`src/rtl/debug_loader_if.sv`:
```
// rtl/debug_loader_if.sv - UART byte stream, response stream and instruction-memory write bus of debug_loader
// Parameters: SIZE (instruction word width), MAX_INSTRUCTION (instruction memory depth in words)
// Signals:
//   i_rx_data/i_rx_valid   received byte and its one-cycle strobe
//   o_tx_data/o_tx_valid   response byte, held until i_tx_ready accepts it
//   o_stall                processor pipeline freeze
//   o_inst_we/o_inst_addr/o_inst_data  one-cycle instruction-memory write
// Modports: master = debug_loader side, slave = UART / processor side
interface debug_loader_if #(
    parameter int SIZE            = 32,
    parameter int MAX_INSTRUCTION = 10
) ();
    localparam int ADDR_W = $clog2(MAX_INSTRUCTION);

    logic [7:0]        i_rx_data;
    logic              i_rx_valid;
    logic [7:0]        o_tx_data;
    logic              o_tx_valid;
    logic              i_tx_ready;
    logic              o_stall;
    logic              o_inst_we;
    logic [ADDR_W-1:0] o_inst_addr;
    logic [SIZE-1:0]   o_inst_data;

    modport master (
        input  i_rx_data, i_rx_valid, i_tx_ready,
        output o_tx_data, o_tx_valid, o_stall, o_inst_we, o_inst_addr, o_inst_data
    );

    modport slave (
        output i_rx_data, i_rx_valid, i_tx_ready,
        input  o_tx_data, o_tx_valid, o_stall, o_inst_we, o_inst_addr, o_inst_data
    );
endinterface

```
`src/rtl/debug_loader.sv`:
```
// rtl/debug_loader.sv - UART-driven debug controller: halt/run the core and load instruction memory
// Parameters: SIZE (instruction word width), MAX_INSTRUCTION (memory depth in words)
// Ports:
//   clk   single clock, rising edge
//   rst   asynchronous active-low reset
//   bus   debug_loader_if.master: rx byte stream, tx response, o_stall, instruction write bus
// Commands (byte in IDLE): 'L' N <4*N bytes LE> load, 'R' run, 'H' halt; ACK 0x06 / NAK 0x15.
// Optional macro DEBUG_STEP_EN: 'S' while halted releases the stall for exactly one cycle.
module debug_loader #(
    parameter int SIZE            = 32,
    parameter int MAX_INSTRUCTION = 10
) (
    input  logic           clk,
    input  logic           rst,
    debug_loader_if.master bus
);
    localparam int         ADDR_W = $clog2(MAX_INSTRUCTION);
    localparam logic [7:0] MAX_N  = 8'(MAX_INSTRUCTION);
    localparam logic [7:0] ACK    = 8'h06;
    localparam logic [7:0] NAK    = 8'h15;

    typedef enum logic [2:0] {
        IDLE,
        LOAD_CNT,
        LOAD_DATA,
        WRITE,
`ifdef DEBUG_STEP_EN
        STEP,
`endif
        RESP
    } state_t;

    state_t            state_q, state_d;
    logic              stall_q, stall_d;
    logic [7:0]        tx_data_q, tx_data_d;
    logic              tx_valid_q, tx_valid_d;
    logic              inst_we_q, inst_we_d;
    logic [ADDR_W-1:0] inst_addr_q, inst_addr_d;
    logic [SIZE-1:0]   inst_data_q, inst_data_d;
    logic [7:0]        word_cnt_q, word_cnt_d;
    logic [1:0]        byte_cnt_q, byte_cnt_d;
    logic [7:0]        n_words_q, n_words_d;
    logic [23:0]       asm_q, asm_d;      // low three bytes of the word being assembled

    always_ff @(posedge clk or negedge rst) begin
        if (!rst) begin
            state_q     <= IDLE;
            stall_q     <= 1'b1;
            tx_data_q   <= 8'h00;
            tx_valid_q  <= 1'b0;
            inst_we_q   <= 1'b0;
            inst_addr_q <= '0;
            inst_data_q <= '0;
            word_cnt_q  <= 8'h00;
            byte_cnt_q  <= 2'd0;
            n_words_q   <= 8'h00;
            asm_q       <= 24'h0;
        end else begin
            state_q     <= state_d;
            stall_q     <= stall_d;
            tx_data_q   <= tx_data_d;
            tx_valid_q  <= tx_valid_d;
            inst_we_q   <= inst_we_d;
            inst_addr_q <= inst_addr_d;
            inst_data_q <= inst_data_d;
            word_cnt_q  <= word_cnt_d;
            byte_cnt_q  <= byte_cnt_d;
            n_words_q   <= n_words_d;
            asm_q       <= asm_d;
        end
    end

    // Every output is registered, so a command byte takes effect on the edge that samples it.
    always_comb begin
        state_d     = state_q;
        stall_d     = stall_q;
        tx_data_d   = tx_data_q;
        tx_valid_d  = tx_valid_q;
        inst_we_d   = 1'b0;
        inst_addr_d = inst_addr_q;
        inst_data_d = inst_data_q;
        word_cnt_d  = word_cnt_q;
        byte_cnt_d  = byte_cnt_q;
        n_words_d   = n_words_q;
        asm_d       = asm_q;

        case (state_q)
            IDLE: begin
                if (bus.i_rx_valid) begin
                    state_d    = RESP;
                    tx_valid_d = 1'b1;
                    tx_data_d  = NAK;
                    case (bus.i_rx_data)
                        8'h4C: begin
                            // loading is only allowed while the core is frozen
                            if (stall_q) begin
                                state_d    = LOAD_CNT;
                                tx_valid_d = 1'b0;
                                tx_data_d  = tx_data_q;
                            end
                        end
                        8'h52: begin
                            stall_d   = 1'b0;
                            tx_data_d = ACK;
                        end
                        8'h48: begin
                            stall_d   = 1'b1;
                            tx_data_d = ACK;
                        end
`ifdef DEBUG_STEP_EN
                        8'h53: begin
                            if (stall_q) begin
                                state_d    = STEP;
                                stall_d    = 1'b0;
                                tx_valid_d = 1'b0;
                                tx_data_d  = tx_data_q;
                            end
                        end
`endif
                        default: ;
                    endcase
                end
            end

            LOAD_CNT: begin
                if (bus.i_rx_valid) begin
                    if (bus.i_rx_data != 8'h00 && bus.i_rx_data <= MAX_N) begin
                        state_d    = LOAD_DATA;
                        n_words_d  = bus.i_rx_data;
                        word_cnt_d = 8'h00;
                        byte_cnt_d = 2'd0;
                    end else begin
                        state_d    = RESP;
                        tx_valid_d = 1'b1;
                        tx_data_d  = NAK;
                    end
                end
            end

            LOAD_DATA: begin
                if (bus.i_rx_valid) begin
                    if (byte_cnt_q == 2'd3) begin
                        state_d     = WRITE;
                        inst_we_d   = 1'b1;
                        inst_addr_d = word_cnt_q[ADDR_W-1:0];
                        inst_data_d = SIZE'({bus.i_rx_data, asm_q});
                        byte_cnt_d  = 2'd0;
                    end else begin
                        asm_d[byte_cnt_q*8 +: 8] = bus.i_rx_data;
                        byte_cnt_d               = byte_cnt_q + 2'd1;
                    end
                end
            end

            WRITE: begin
                word_cnt_d = word_cnt_q + 8'd1;
                if (word_cnt_q + 8'd1 == n_words_q) begin
                    state_d    = RESP;
                    tx_valid_d = 1'b1;
                    tx_data_d  = ACK;
                end else begin
                    state_d = LOAD_DATA;
                    // the host may stream the next word back-to-back
                    if (bus.i_rx_valid) begin
                        asm_d[7:0] = bus.i_rx_data;
                        byte_cnt_d = 2'd1;
                    end
                end
            end

`ifdef DEBUG_STEP_EN
            STEP: begin
                stall_d    = 1'b1;
                state_d    = RESP;
                tx_valid_d = 1'b1;
                tx_data_d  = ACK;
            end
`endif

            RESP: begin
                if (bus.i_tx_ready) begin
                    tx_valid_d = 1'b0;
                    state_d    = IDLE;
                end
            end

            default: state_d = IDLE;
        endcase
    end

    assign bus.o_stall     = stall_q;
    assign bus.o_tx_data   = tx_data_q;
    assign bus.o_tx_valid  = tx_valid_q;
    assign bus.o_inst_we   = inst_we_q;
    assign bus.o_inst_addr = inst_addr_q;
    assign bus.o_inst_data = inst_data_q;
endmodule

```
`src/flat_wrapper.sv`:
```
// flat-port wrapper written by rule: the top's interface ports become plain ports
module debug_loader_flat 
#(
    parameter int SIZE            = 32,
    parameter int MAX_INSTRUCTION = 10
)
  (clk, rst, bus_i_rx_data, bus_i_rx_valid, bus_i_tx_ready, bus_o_tx_data, bus_o_tx_valid, bus_o_stall, bus_o_inst_we, bus_o_inst_addr, bus_o_inst_data);
  debug_loader_if #(.SIZE(SIZE), .MAX_INSTRUCTION(MAX_INSTRUCTION)) bus_i ();
  input  logic clk;
  input  logic rst;
  input wire logic [$bits(bus_i.i_rx_data)-1:0] bus_i_rx_data;
  input wire logic [$bits(bus_i.i_rx_valid)-1:0] bus_i_rx_valid;
  input wire logic [$bits(bus_i.i_tx_ready)-1:0] bus_i_tx_ready;
  output wire logic [$bits(bus_i.o_tx_data)-1:0] bus_o_tx_data;
  output wire logic [$bits(bus_i.o_tx_valid)-1:0] bus_o_tx_valid;
  output wire logic [$bits(bus_i.o_stall)-1:0] bus_o_stall;
  output wire logic [$bits(bus_i.o_inst_we)-1:0] bus_o_inst_we;
  output wire logic [$bits(bus_i.o_inst_addr)-1:0] bus_o_inst_addr;
  output wire logic [$bits(bus_i.o_inst_data)-1:0] bus_o_inst_data;
  assign bus_i.i_rx_data = bus_i_rx_data;
  assign bus_i.i_rx_valid = bus_i_rx_valid;
  assign bus_i.i_tx_ready = bus_i_tx_ready;
  assign bus_o_tx_data = bus_i.o_tx_data;
  assign bus_o_tx_valid = bus_i.o_tx_valid;
  assign bus_o_stall = bus_i.o_stall;
  assign bus_o_inst_we = bus_i.o_inst_we;
  assign bus_o_inst_addr = bus_i.o_inst_addr;
  assign bus_o_inst_data = bus_i.o_inst_data;
  debug_loader #(.SIZE(SIZE), .MAX_INSTRUCTION(MAX_INSTRUCTION)) u_core (.clk(clk), .rst(rst), .bus(bus_i));
endmodule
```
`config.mk`:
```
export PLATFORM = asap7
export DESIGN_NAME = debug_loader_flat
export DESIGN_NICKNAME = d
export VERILOG_FILES = /design/src/rtl/debug_loader_if.sv /design/src/rtl/debug_loader.sv /design/src/flat_wrapper.sv
export SDC_FILE = /design/constraint.sdc
export NUM_CORES = 1
export LEC_CHECK = 0
export ABC_AREA = 1
export BUFFER_PORTS_ARGS = -buffer_cell BUFx4_ASAP7_75t_R
export CAP_MARGIN = 0
export CORE_MARGIN = 0.75
export CORE_UTILIZATION = 64
export CORNER = TC
export DETAILED_ROUTE_END_ITERATION = 10
export PLACE_DENSITY = 0.87
export SLEW_MARGIN = 20
export SYNTH_ARGS = -nofsm -noshare
export SYNTH_HDL_FRONTEND = slang
export SYNTH_SLANG_ARGS = --single-unit
```
`constraint.sdc`:
```
# times in ps, capacitances in fF
create_clock -name clk -period 655 [get_ports clk]
set_clock_uncertainty 15 [all_clocks]
set_input_delay 131 -clock clk [delete_from_list [all_inputs] [get_ports clk]]
set_output_delay 131 -clock clk [all_outputs]
set_load 5 [all_outputs]
```
==> results of run 1 <==
[worst max-delay path, cell delays in order (launching register included)]
cell and delay (ps):
DFFASRHQNx1 86, INVx2 23, NOR2x2 23, NAND2x1 37, NOR2x1 40, AND2x2 59
INVx1 116, NOR2x1 29, AO21x1 27
[path summary, 6_finish.rpt]
path / to / slack, ps / cells past startpoint
min in group asynchronous: u_core.n_words_q[6] / 72 / 1
setup / recovery: u_core.bus.o_inst_addr[0] / 186 / 8
hold / removal: u_core.bus.o_tx_data[2] / 40 / 1
max in group asynchronous: u_core.bus.o_stall / 463 / 1
setup reg to reg: u_core.bus.o_inst_addr[0] / 186 / 8
hold reg to reg: u_core.bus.o_tx_data[2] / 40 / 1
[synthesized netlist by cell type, drive strengths merged]
master / count
NAND3: 9
DFFASRHQN: 87
AOI21: 13
AO221: 1
XOR2: 5
XNOR2: 1
BUF: 24
OR4: 2
AND5: 1
OR3: 2
OAI21: 32
OR2: 1
OAI22: 2
NOR3: 5
AND3: 32
TIEHI: 1
NOR2: 49
AND2: 14
OA21: 16
AO32: 6
AOI211: 1
NAND2: 58
INV: 102
TIELO: 1
AO21: 51
OR5: 1
[registers in the layout, indices dropped and copies added, names as in the netlist]
name / count
u_core.bus.o_inst_data: 32
u_core.asm_q: 24
u_core.n_words_q: 8
u_core.word_cnt_q: 8
u_core.bus.o_inst_addr: 4
u_core.bus.o_tx_data: 3
u_core.state_q: 3
u_core.byte_cnt_q: 2
u_core.bus.o_inst_we: 1
u_core.bus.o_stall: 1
u_core.bus.o_tx_valid: 1
[logic make-up (layout without fill, tap and decap cells)]
family	after synthesis	count (layout)	share of synthesized area, %
buffers and inverters	126	173	9.26
flip-flops	87	87	47.1
AO/OA/AOI/OAI	122	122	18.1
XOR/XNOR	6	6	1.42
AND/OR/NAND/NOR	174	174	24.1
other	2	91	0.125
[final cells by class]
cell class,count,area share [%]
sequential,87,40.4
multi-input combinational,302,37.4
timing repair buffer,55,6.86
inverter,102,5.50
tie,91,4.88
tap,76,2.71
clock inverter,6,1.29
clock buffer,10,1.02
[stage by stage]
stage	utilization (%)	std cells	hold slack (ps)	power, W
after floorplan	-	606	38.9	0.000594
after global placement	74.6	713	41.2	0.000666
after detailed placement	74.6	713	41.5	0.000673
after CTS	76.4	729	39.8	0.000756
after global routing	76.4	729	41.9	0.000782
final	76.4	729	40.1	0.000754
[per-layer routing]
metal | up-vias | GRT usage [%] | part of all wire [%]
M2 | 2560 | 26.0 | 33
M7 | - | 0 | 0
M1 | 1791 | - | -
M4 | 63 | 2.27 | 11
M6 | 0 | 0 | 0
M5 | 0 | 4.00 | 4.4
M3 | 341 | 24.1 | 51
[power by group]
part | internal [W] | leakage, nW | switching (W)
clock | 0.0000254 | 1.63 | 0.0000608
combinational | 0.000160 | 38.4 | 0.000247
sequential | 0.000224 | 14.3 | 0.0000373
==> run metrics, run 1 <==
register area=33.0 sq um; slew margin rel.=31.2%; Synth Warn #=1; Setup TNS=0 ps; cell area after layout=approximately 82 sq um; Antenna Cells=0; pwr dens=9240 nW/um^2; PostCTS Resize Cnt=0; M2 WL=413 microns; routed len/inst=between 1.5 and 2 microns; drt first-iter violations=122; DP Wirelength=934 microns; Die H=12.0 microns; Bufs on Longest Clock Path=2; FP Rows=38; startpoint types=register; commonest non-fill, non-tap cell in the layout=INVx1; Setup crit end kind=register; first drt pass iteration count=3; nets@finish=660; hold_sp=u_core.bus.o_tx_data[2]; fin. max-slew vios=0; LEAKAGE=54.3 nW; status=finished clean; post-synth top area share=between 40% and 50%; Clk Latency, worst-skew pair=71 ps; crit-path max FO=29; Remaining DRCs=0; worst min-delay path class=register to register; CTS Hold Bufs=0; Max Cap Violations=0; Overflow after GRT=0; critical path arrival=521 ps; Worst-path clk slew=45 ps; Tmin final=between 400 and 500 ps; most frequent cells in the layout=INVx1 (100), DFFASRHQNx1 (87), TIEHIx1 (87); Filler cells=515; port bufs=54; Die W=~12 microns; Synth Area per Inst=0.136 sq um; share of cells above drive strength 1=17.9%; register area share after synthesis=47.1%; Netlist cell types=33; ranking of synthesized cells by area=DFFASRHQNx1 (47%), NAND2x1 (6.6%), AO21x1 (6.4%); Tcrit/Tclk final=a little under three quarters; largest net degree at the start of global routing=a little under 90; Setup-failing EPs final=0; M3 wire length=637 microns; num ports=59; first-pass GRT wire length=2.07 mm; CTS sink cnt=87; Via Count=~4800; area occupied by multi-input gates=30.5 sq um; Area after DPL=~80 sq um; GP Congestion=about 0.56; post-layout worst setup margin=186 ps; #FFs+latches synth=87; post-synth top area cell=DFFASRHQNx1; Die ar.=143 sq um; post-route ant nets=0; pre-CTS setup slack=167 ps; CP Data Required Time=a little over 700 ps; Setup CP Type=register to register; setup bufs post-CTS=0; Slew @ Worst Pin=220 ps; Worst VDD drop=about 5.7 mV; reg-to-reg startpoint=u_core.state_q[2]; clk root buf=BUFx2; Starting Density=65.5%; cts bufs inserted=9; H-tree Lvls=3; Layout area overhead=16.5%; f_max=between 2 and 2.5 GHz; all-layer global routing usage=11.5%; Setup crit start=u_core.state_q[2]; M4 wire length=139 microns; Detailed Route WL=1.25 mm; CTS tree=done; endpoints failing hold=0; vias in the first global route=between 4000 and 5000; vias per cell=6.52; Placeable Area=107 sq um; Cell Area, Synth=between 70 and 80 sq um; RSZ-0062 raised after global routing=no; Mapped Cells=517
Note: power is estimated with default switching activity, not from simulation.
==> run 2, diff against run 1 <==
--- a/config.mk
+++ b/config.mk
@@ -9,10 +9,10 @@
 export BUFFER_PORTS_ARGS = -buffer_cell BUFx4_ASAP7_75t_R
 export CAP_MARGIN = 0
 export CORE_MARGIN = 0.75
-export CORE_UTILIZATION = 64
+export CORE_UTILIZATION = 54
 export CORNER = TC
 export DETAILED_ROUTE_END_ITERATION = 10
-export PLACE_DENSITY = 0.87
+export PLACE_DENSITY = 0.79
 export SLEW_MARGIN = 20
 export SYNTH_ARGS = -nofsm -noshare
 export SYNTH_HDL_FRONTEND = slang
==> constraint.sdc (replaced) <==
# times in ps, capacitances in fF
create_clock -name clk -period 420 [get_ports clk]
set_clock_uncertainty 15 [all_clocks]
set_input_delay 84 -clock clk [delete_from_list [all_inputs] [get_ports clk]]
set_output_delay 84 -clock clk [all_outputs]
set_load 5 [all_outputs]
==> run metrics, run 2 (synthesis results as in run 1) <==
drt first-iter violations=109; PostCTS Resize Cnt=0; FP Rows=41; num ports=59; Antenna Cells=0; worst min-delay path class=primary input to async pin; Via Count=4751; Setup TNS=0 ps; Starting Density=55.8%; Layout area overhead=18.3%; cts bufs inserted=9; commonest non-fill, non-tap cell in the layout=INVx1; Setup crit end kind=register; M4 wire length=~110 microns; Pwr Total=between 0.001 and 0.0015 W; vias in the first global route=4341; post-layout worst setup margin=43.4 ps; GP Congestion=0.554; CP peak stage delay=80 ps; CTS Hold Bufs=0; Hold WS=21.8 ps; CP Data Required Time=roughly 450 ps; post-route ant nets=0; LEAKAGE=about 57 nW; largest net degree at the start of global routing=57; RSZ-0062 raised after global routing=no; Area after DPL=80.8 sq um; Setup CP Type=register to register; vias per cell=between 6 and 7; first-pass GRT wire length=2.06 mm; clk root buf=BUFx4; Largest register FFs=32; DP Wirelength=946 microns; Detailed Route WL=1.23 mm; pwr dens=14600 nW/um^2; Die W=12.9 microns; share of cells above drive strength 1=19.0%; fin. max-slew vios=0; Worst-path clk slew=29 ps; f_max=2.66 GHz; most used cell, CP=NAND2x1; most frequent cells in the layout=INVx1 (100), DFFASRHQNx1 (87), TIEHIx1 (87); Slew @ Worst Pin=about 140 ps; nets@finish=669; CP Cell Sequence=INVx1 > NAND2x2 > NOR2x2 > INVx2 > NAND3x1 > NAND2x1 > AO21x1 > OAI21x1 > AOI21x1 > NAND2x1 > NAND2x1; Die ar.=166 sq um; Overflow after GRT=0; H-tree Lvls=3; crit-path max FO=8; CTS sink cnt=between 80 and 90; Die H=approximately 13 microns; first drt pass iteration count=3; critical path arrival=between 400 and 500 ps; slowest cell on the critical path=DFFASRHQNx1; startpoint types=register; all-layer global routing usage=9.74%; Tcrit/Tclk final=89.7%; status=finished clean; slew margin rel.=54.9%; Remaining DRCs=0; M2 WL=450 microns; Placeable Area=126 sq um; Bufs on Longest Clock Path=2; Setup-failing EPs final=0; cell area after layout=82.9 sq um; M3 wire length=626 microns; Worst VDD drop=between 5 and 6 mV; Tmin final=377 ps; Clk Latency, worst-skew pair=between 60 and 70 ps; setup bufs post-CTS=0; pre-CTS setup slack=48.4 ps; endpoints failing hold=0; Max Cap Violations=0; CTS tree=done; port bufs=54; routed len/inst=1.65 microns
-- run 2: worst paths after layout --
path                                         start                   endpoint  slack (ps)  cells after the start
min reg2reg                u_core.bus.o_tx_data[2]    u_core.bus.o_tx_data[2]          41                      1
max reg2reg                   u_core.word_cnt_q[2]            u_core.asm_q[5]          43                     11
max in group asynchronous                      rst  u_core.bus.o_inst_data[5]         274                      2
min in group clk                  bus_i_rx_data[1]           u_core.asm_q[17]          29                      2
max                           u_core.word_cnt_q[2]            u_core.asm_q[5]          43                     11
min                                            rst        u_core.n_words_q[4]          22                      1
-- run 2: power by group --
group          switching (W)  total, W  internal (W)
logic               0.000391  0.000648      0.000257
registers          0.0000519  0.000402      0.000350
clock network      0.0000934  0.000161     0.0000673
total               0.000537   0.00121      0.000674
-- run 2: final cells by class --
type                    instances  area [sq um]
fillers                       646          42.6
flip-flops and latches         87          33.0
multi-input cells             302          30.5
repair buffers                 64          6.44
inverters                     102          4.49
tie cells                      91          3.98
well taps                      82          2.39
clock buffers                  11          1.33
clock inverters                 5         0.787
-- run 2: metrics by stage --
step	util, %	instances
2_1_floorplan	-	606
3_3_place_gp	64.4	728
3_5_place_dp	64.4	728
4_1_cts	66.0	744
5_1_grt	66.0	744
6_report	66.0	744
-- run 2: worst max-delay path, delay by kind of cell, from the launching register on --
family | cells | cell delay [ps]
AND/OR/NAND/NOR | 6 | 123
flip-flops | 1 | 80
buffers and inverters | 2 | 55
AO/OA/AOI/OAI | 3 | 81
-- run 2: routing by layer --
layer,share of wire [%],vias up,global-route usage (%)
M1,-,1809,-
M2,37,2633,22.3
M3,51,265,20.2
M4,9.2,44,2.34
M5,3.1,0,2.98
M6,0,0,0
M7,0,-,0
==> run 3, diff against run 2 <==
--- a/config.mk
+++ b/config.mk
@@ -9,10 +9,10 @@
 export BUFFER_PORTS_ARGS = -buffer_cell BUFx4_ASAP7_75t_R
 export CAP_MARGIN = 0
 export CORE_MARGIN = 0.75
-export CORE_UTILIZATION = 54
+export CORE_UTILIZATION = 59
 export CORNER = TC
 export DETAILED_ROUTE_END_ITERATION = 10
-export PLACE_DENSITY = 0.79
+export PLACE_DENSITY = 0.82
 export SLEW_MARGIN = 20
 export SYNTH_ARGS = -nofsm -noshare
 export SYNTH_HDL_FRONTEND = slang
==> constraint.sdc (replaced) <==
# times in ps, capacitances in fF
create_clock -name clk -period 370 [get_ports clk]
set_clock_uncertainty 15 [all_clocks]
set_input_delay 74 -clock clk [delete_from_list [all_inputs] [get_ports clk]]
set_output_delay 74 -clock clk [all_outputs]
set_load 5 [all_outputs]
==> run metrics, run 3 (synthesis results as in run 1) <==
Setup crit end kind=register; GP Congestion=0.557; delay-heaviest family, CP=simple AND/OR/NAND/NOR gates; first-pass GRT wire length=2.07 mm; vias in the first global route=4525; M3 usage=22.6%; commonest non-fill, non-tap cell in the layout=INVx1; Detailed Route WL=between 1 and 1.5 mm; Antenna Cells=0; Worst-path clk slew=approximately 28 ps; CTS sink cnt=87; CP peak stage delay=82 ps; Starting Density=around three fifths; M2 Usage GRT=23.7%; status=finished clean; M3 wire length=667 microns; Tcrit/Tclk final=97.0%; Setup-failing EPs final=0; Die H=roughly 12 microns; most used routing layer=M2; Bufs on Longest Clock Path=2; M4 usage=2.00%; Die ar.=154 sq um; crit-path max FO=7; cts bufs inserted=9; H-tree Lvls=3; Tmin final=359 ps; CTS Hold Bufs=0; slowest cell on the critical path=DFFASRHQNx1; Max Cap Violations=0; most used cell, CP=INVx1; Worst VDD drop=between 10 and 15 mV; vias per cell=6.37; startpoint types=register; FF-to-FF path depth=9; M2 WL=430 microns; CTS tree=done; Placeable Area=between 100 and 150 sq um; critical path arrival=396 ps; endpoints failing hold=0; port bufs=between 50 and 60; reg-to-reg startpoint=u_core.state_q[2]; LEAKAGE=slightly below 60 nW; largest net degree at the start of global routing=53; Slew @ Worst Pin=134 ps; RSZ-0062 raised after global routing=no; RR Endpoint=u_core.state_q[1]; Filler cells=624; Layout area overhead=19.5%; nets@finish=679; num ports=59; DP Wirelength=971 microns; fin. max-slew vios=0; Remaining DRCs=0; share of cells above drive strength 1=20.5%; Die W=12.4 microns; Worst R2R Setup Slack=11 ps; most frequent cells in the layout=INVx1 (99), DFFASRHQNx1 (87), TIEHIx1 (87); crit path buf inv count=3; FP Rows=40; drt first-iter violations=a little over 100; Overflow after GRT=0; routed len/inst=approximately 1.7 microns; pwr dens=between 15000 and 20000 nW/um^2; M4 wire length=123 microns; Via Count=4788; CP Cell Sequence=INVx2 > NOR2x2 > NAND2x2 > INVx1 > OAI21x1 > AND3x1 > INVx1 > NAND2x1 > OA21x2; Clk Latency, worst-skew pair=65 ps; post-route ant nets=0; clk root buf=BUFx4; CP Depth=9; first drt pass iteration count=3; Largest register FFs=32; f_max=2.79 GHz; all-layer global routing usage=approximately a tenth; post-layout worst setup margin=11.2 ps; Setup crit start=u_core.state_q[2]; slew margin rel.=58.1%; Final Core Density=71.4%; pre-CTS setup slack=-6.25 ps; worst min-delay path class=primary input to async pin; Setup CP Type=register to register; CP Data Required Time=just over 400 ps
[run 3: power by group]
part | leakage, nW | switching (W) | internal (W)
Combinational | 41.9 | 0.000454 | 0.000307
Sequential | 14.3 | 0.0000589 | 0.000398
Clock | 2.46 | 0.000101 | 0.0000825
Total | 58.7 | 0.000614 | 0.000787
[run 3: layout make-up]
| class | instances | area (sq um) | area share [%] |
|---|---|---|---|
| clock buffers | 12 | 1.50 | 1.79 |
| inverters | 102 | 4.51 | 5.38 |
| tie cells | 91 | 3.98 | 4.75 |
| clock inverters | 4 | 0.423 | 0.505 |
| multi-input cells | 302 | 30.6 | 36.5 |
| well taps | 80 | 2.33 | 2.79 |
| repair buffers | 74 | 7.44 | 8.88 |
| flip-flops and latches | 87 | 33.0 | 39.4 |
[run 3: worst max-delay path by stage]
stage	end	slack (ps)
after floorplan	u_core.asm_q[0]	14
after global placement	u_core.byte_cnt_q[1]	6
after detailed placement	u_core.byte_cnt_q[1]	-6
after CTS	u_core.state_q[1]	5
after global routing	u_core.bus.o_tx_valid	1
final	u_core.state_q[1]	11
[run 3: repair_timing]
action,in CTS,in global routing
resized for setup,0,2
setup endpoints to repair,9,15
setup buffers,2,2
pin swaps,1,0
[run 3: per-stage QoR]
step	area [sq um]	hold slack (ps)	setup TNS, ps	cells	power (W)
6_report	83.7	7.50	0	752	0.00140
5_1_grt	83.7	8.92	0	752	0.00145
3_5_place_dp	81.3	41.4	-32.9	732	0.00121
2_1_floorplan	73.9	32.3	0	606	0.00105
3_3_place_gp	81.3	41.3	0	732	0.00120
4_1_cts	83.5	10.8	0	750	0.00140
[run 3: layer usage]
metal | up-vias | share of wire (%)
M1 | 1829 | -
M6 | 0 | 0
M2 | 2607 | 34
M4 | 45 | 9.7
M7 | - | 0
M3 | 307 | 53
M5 | 0 | 3.2
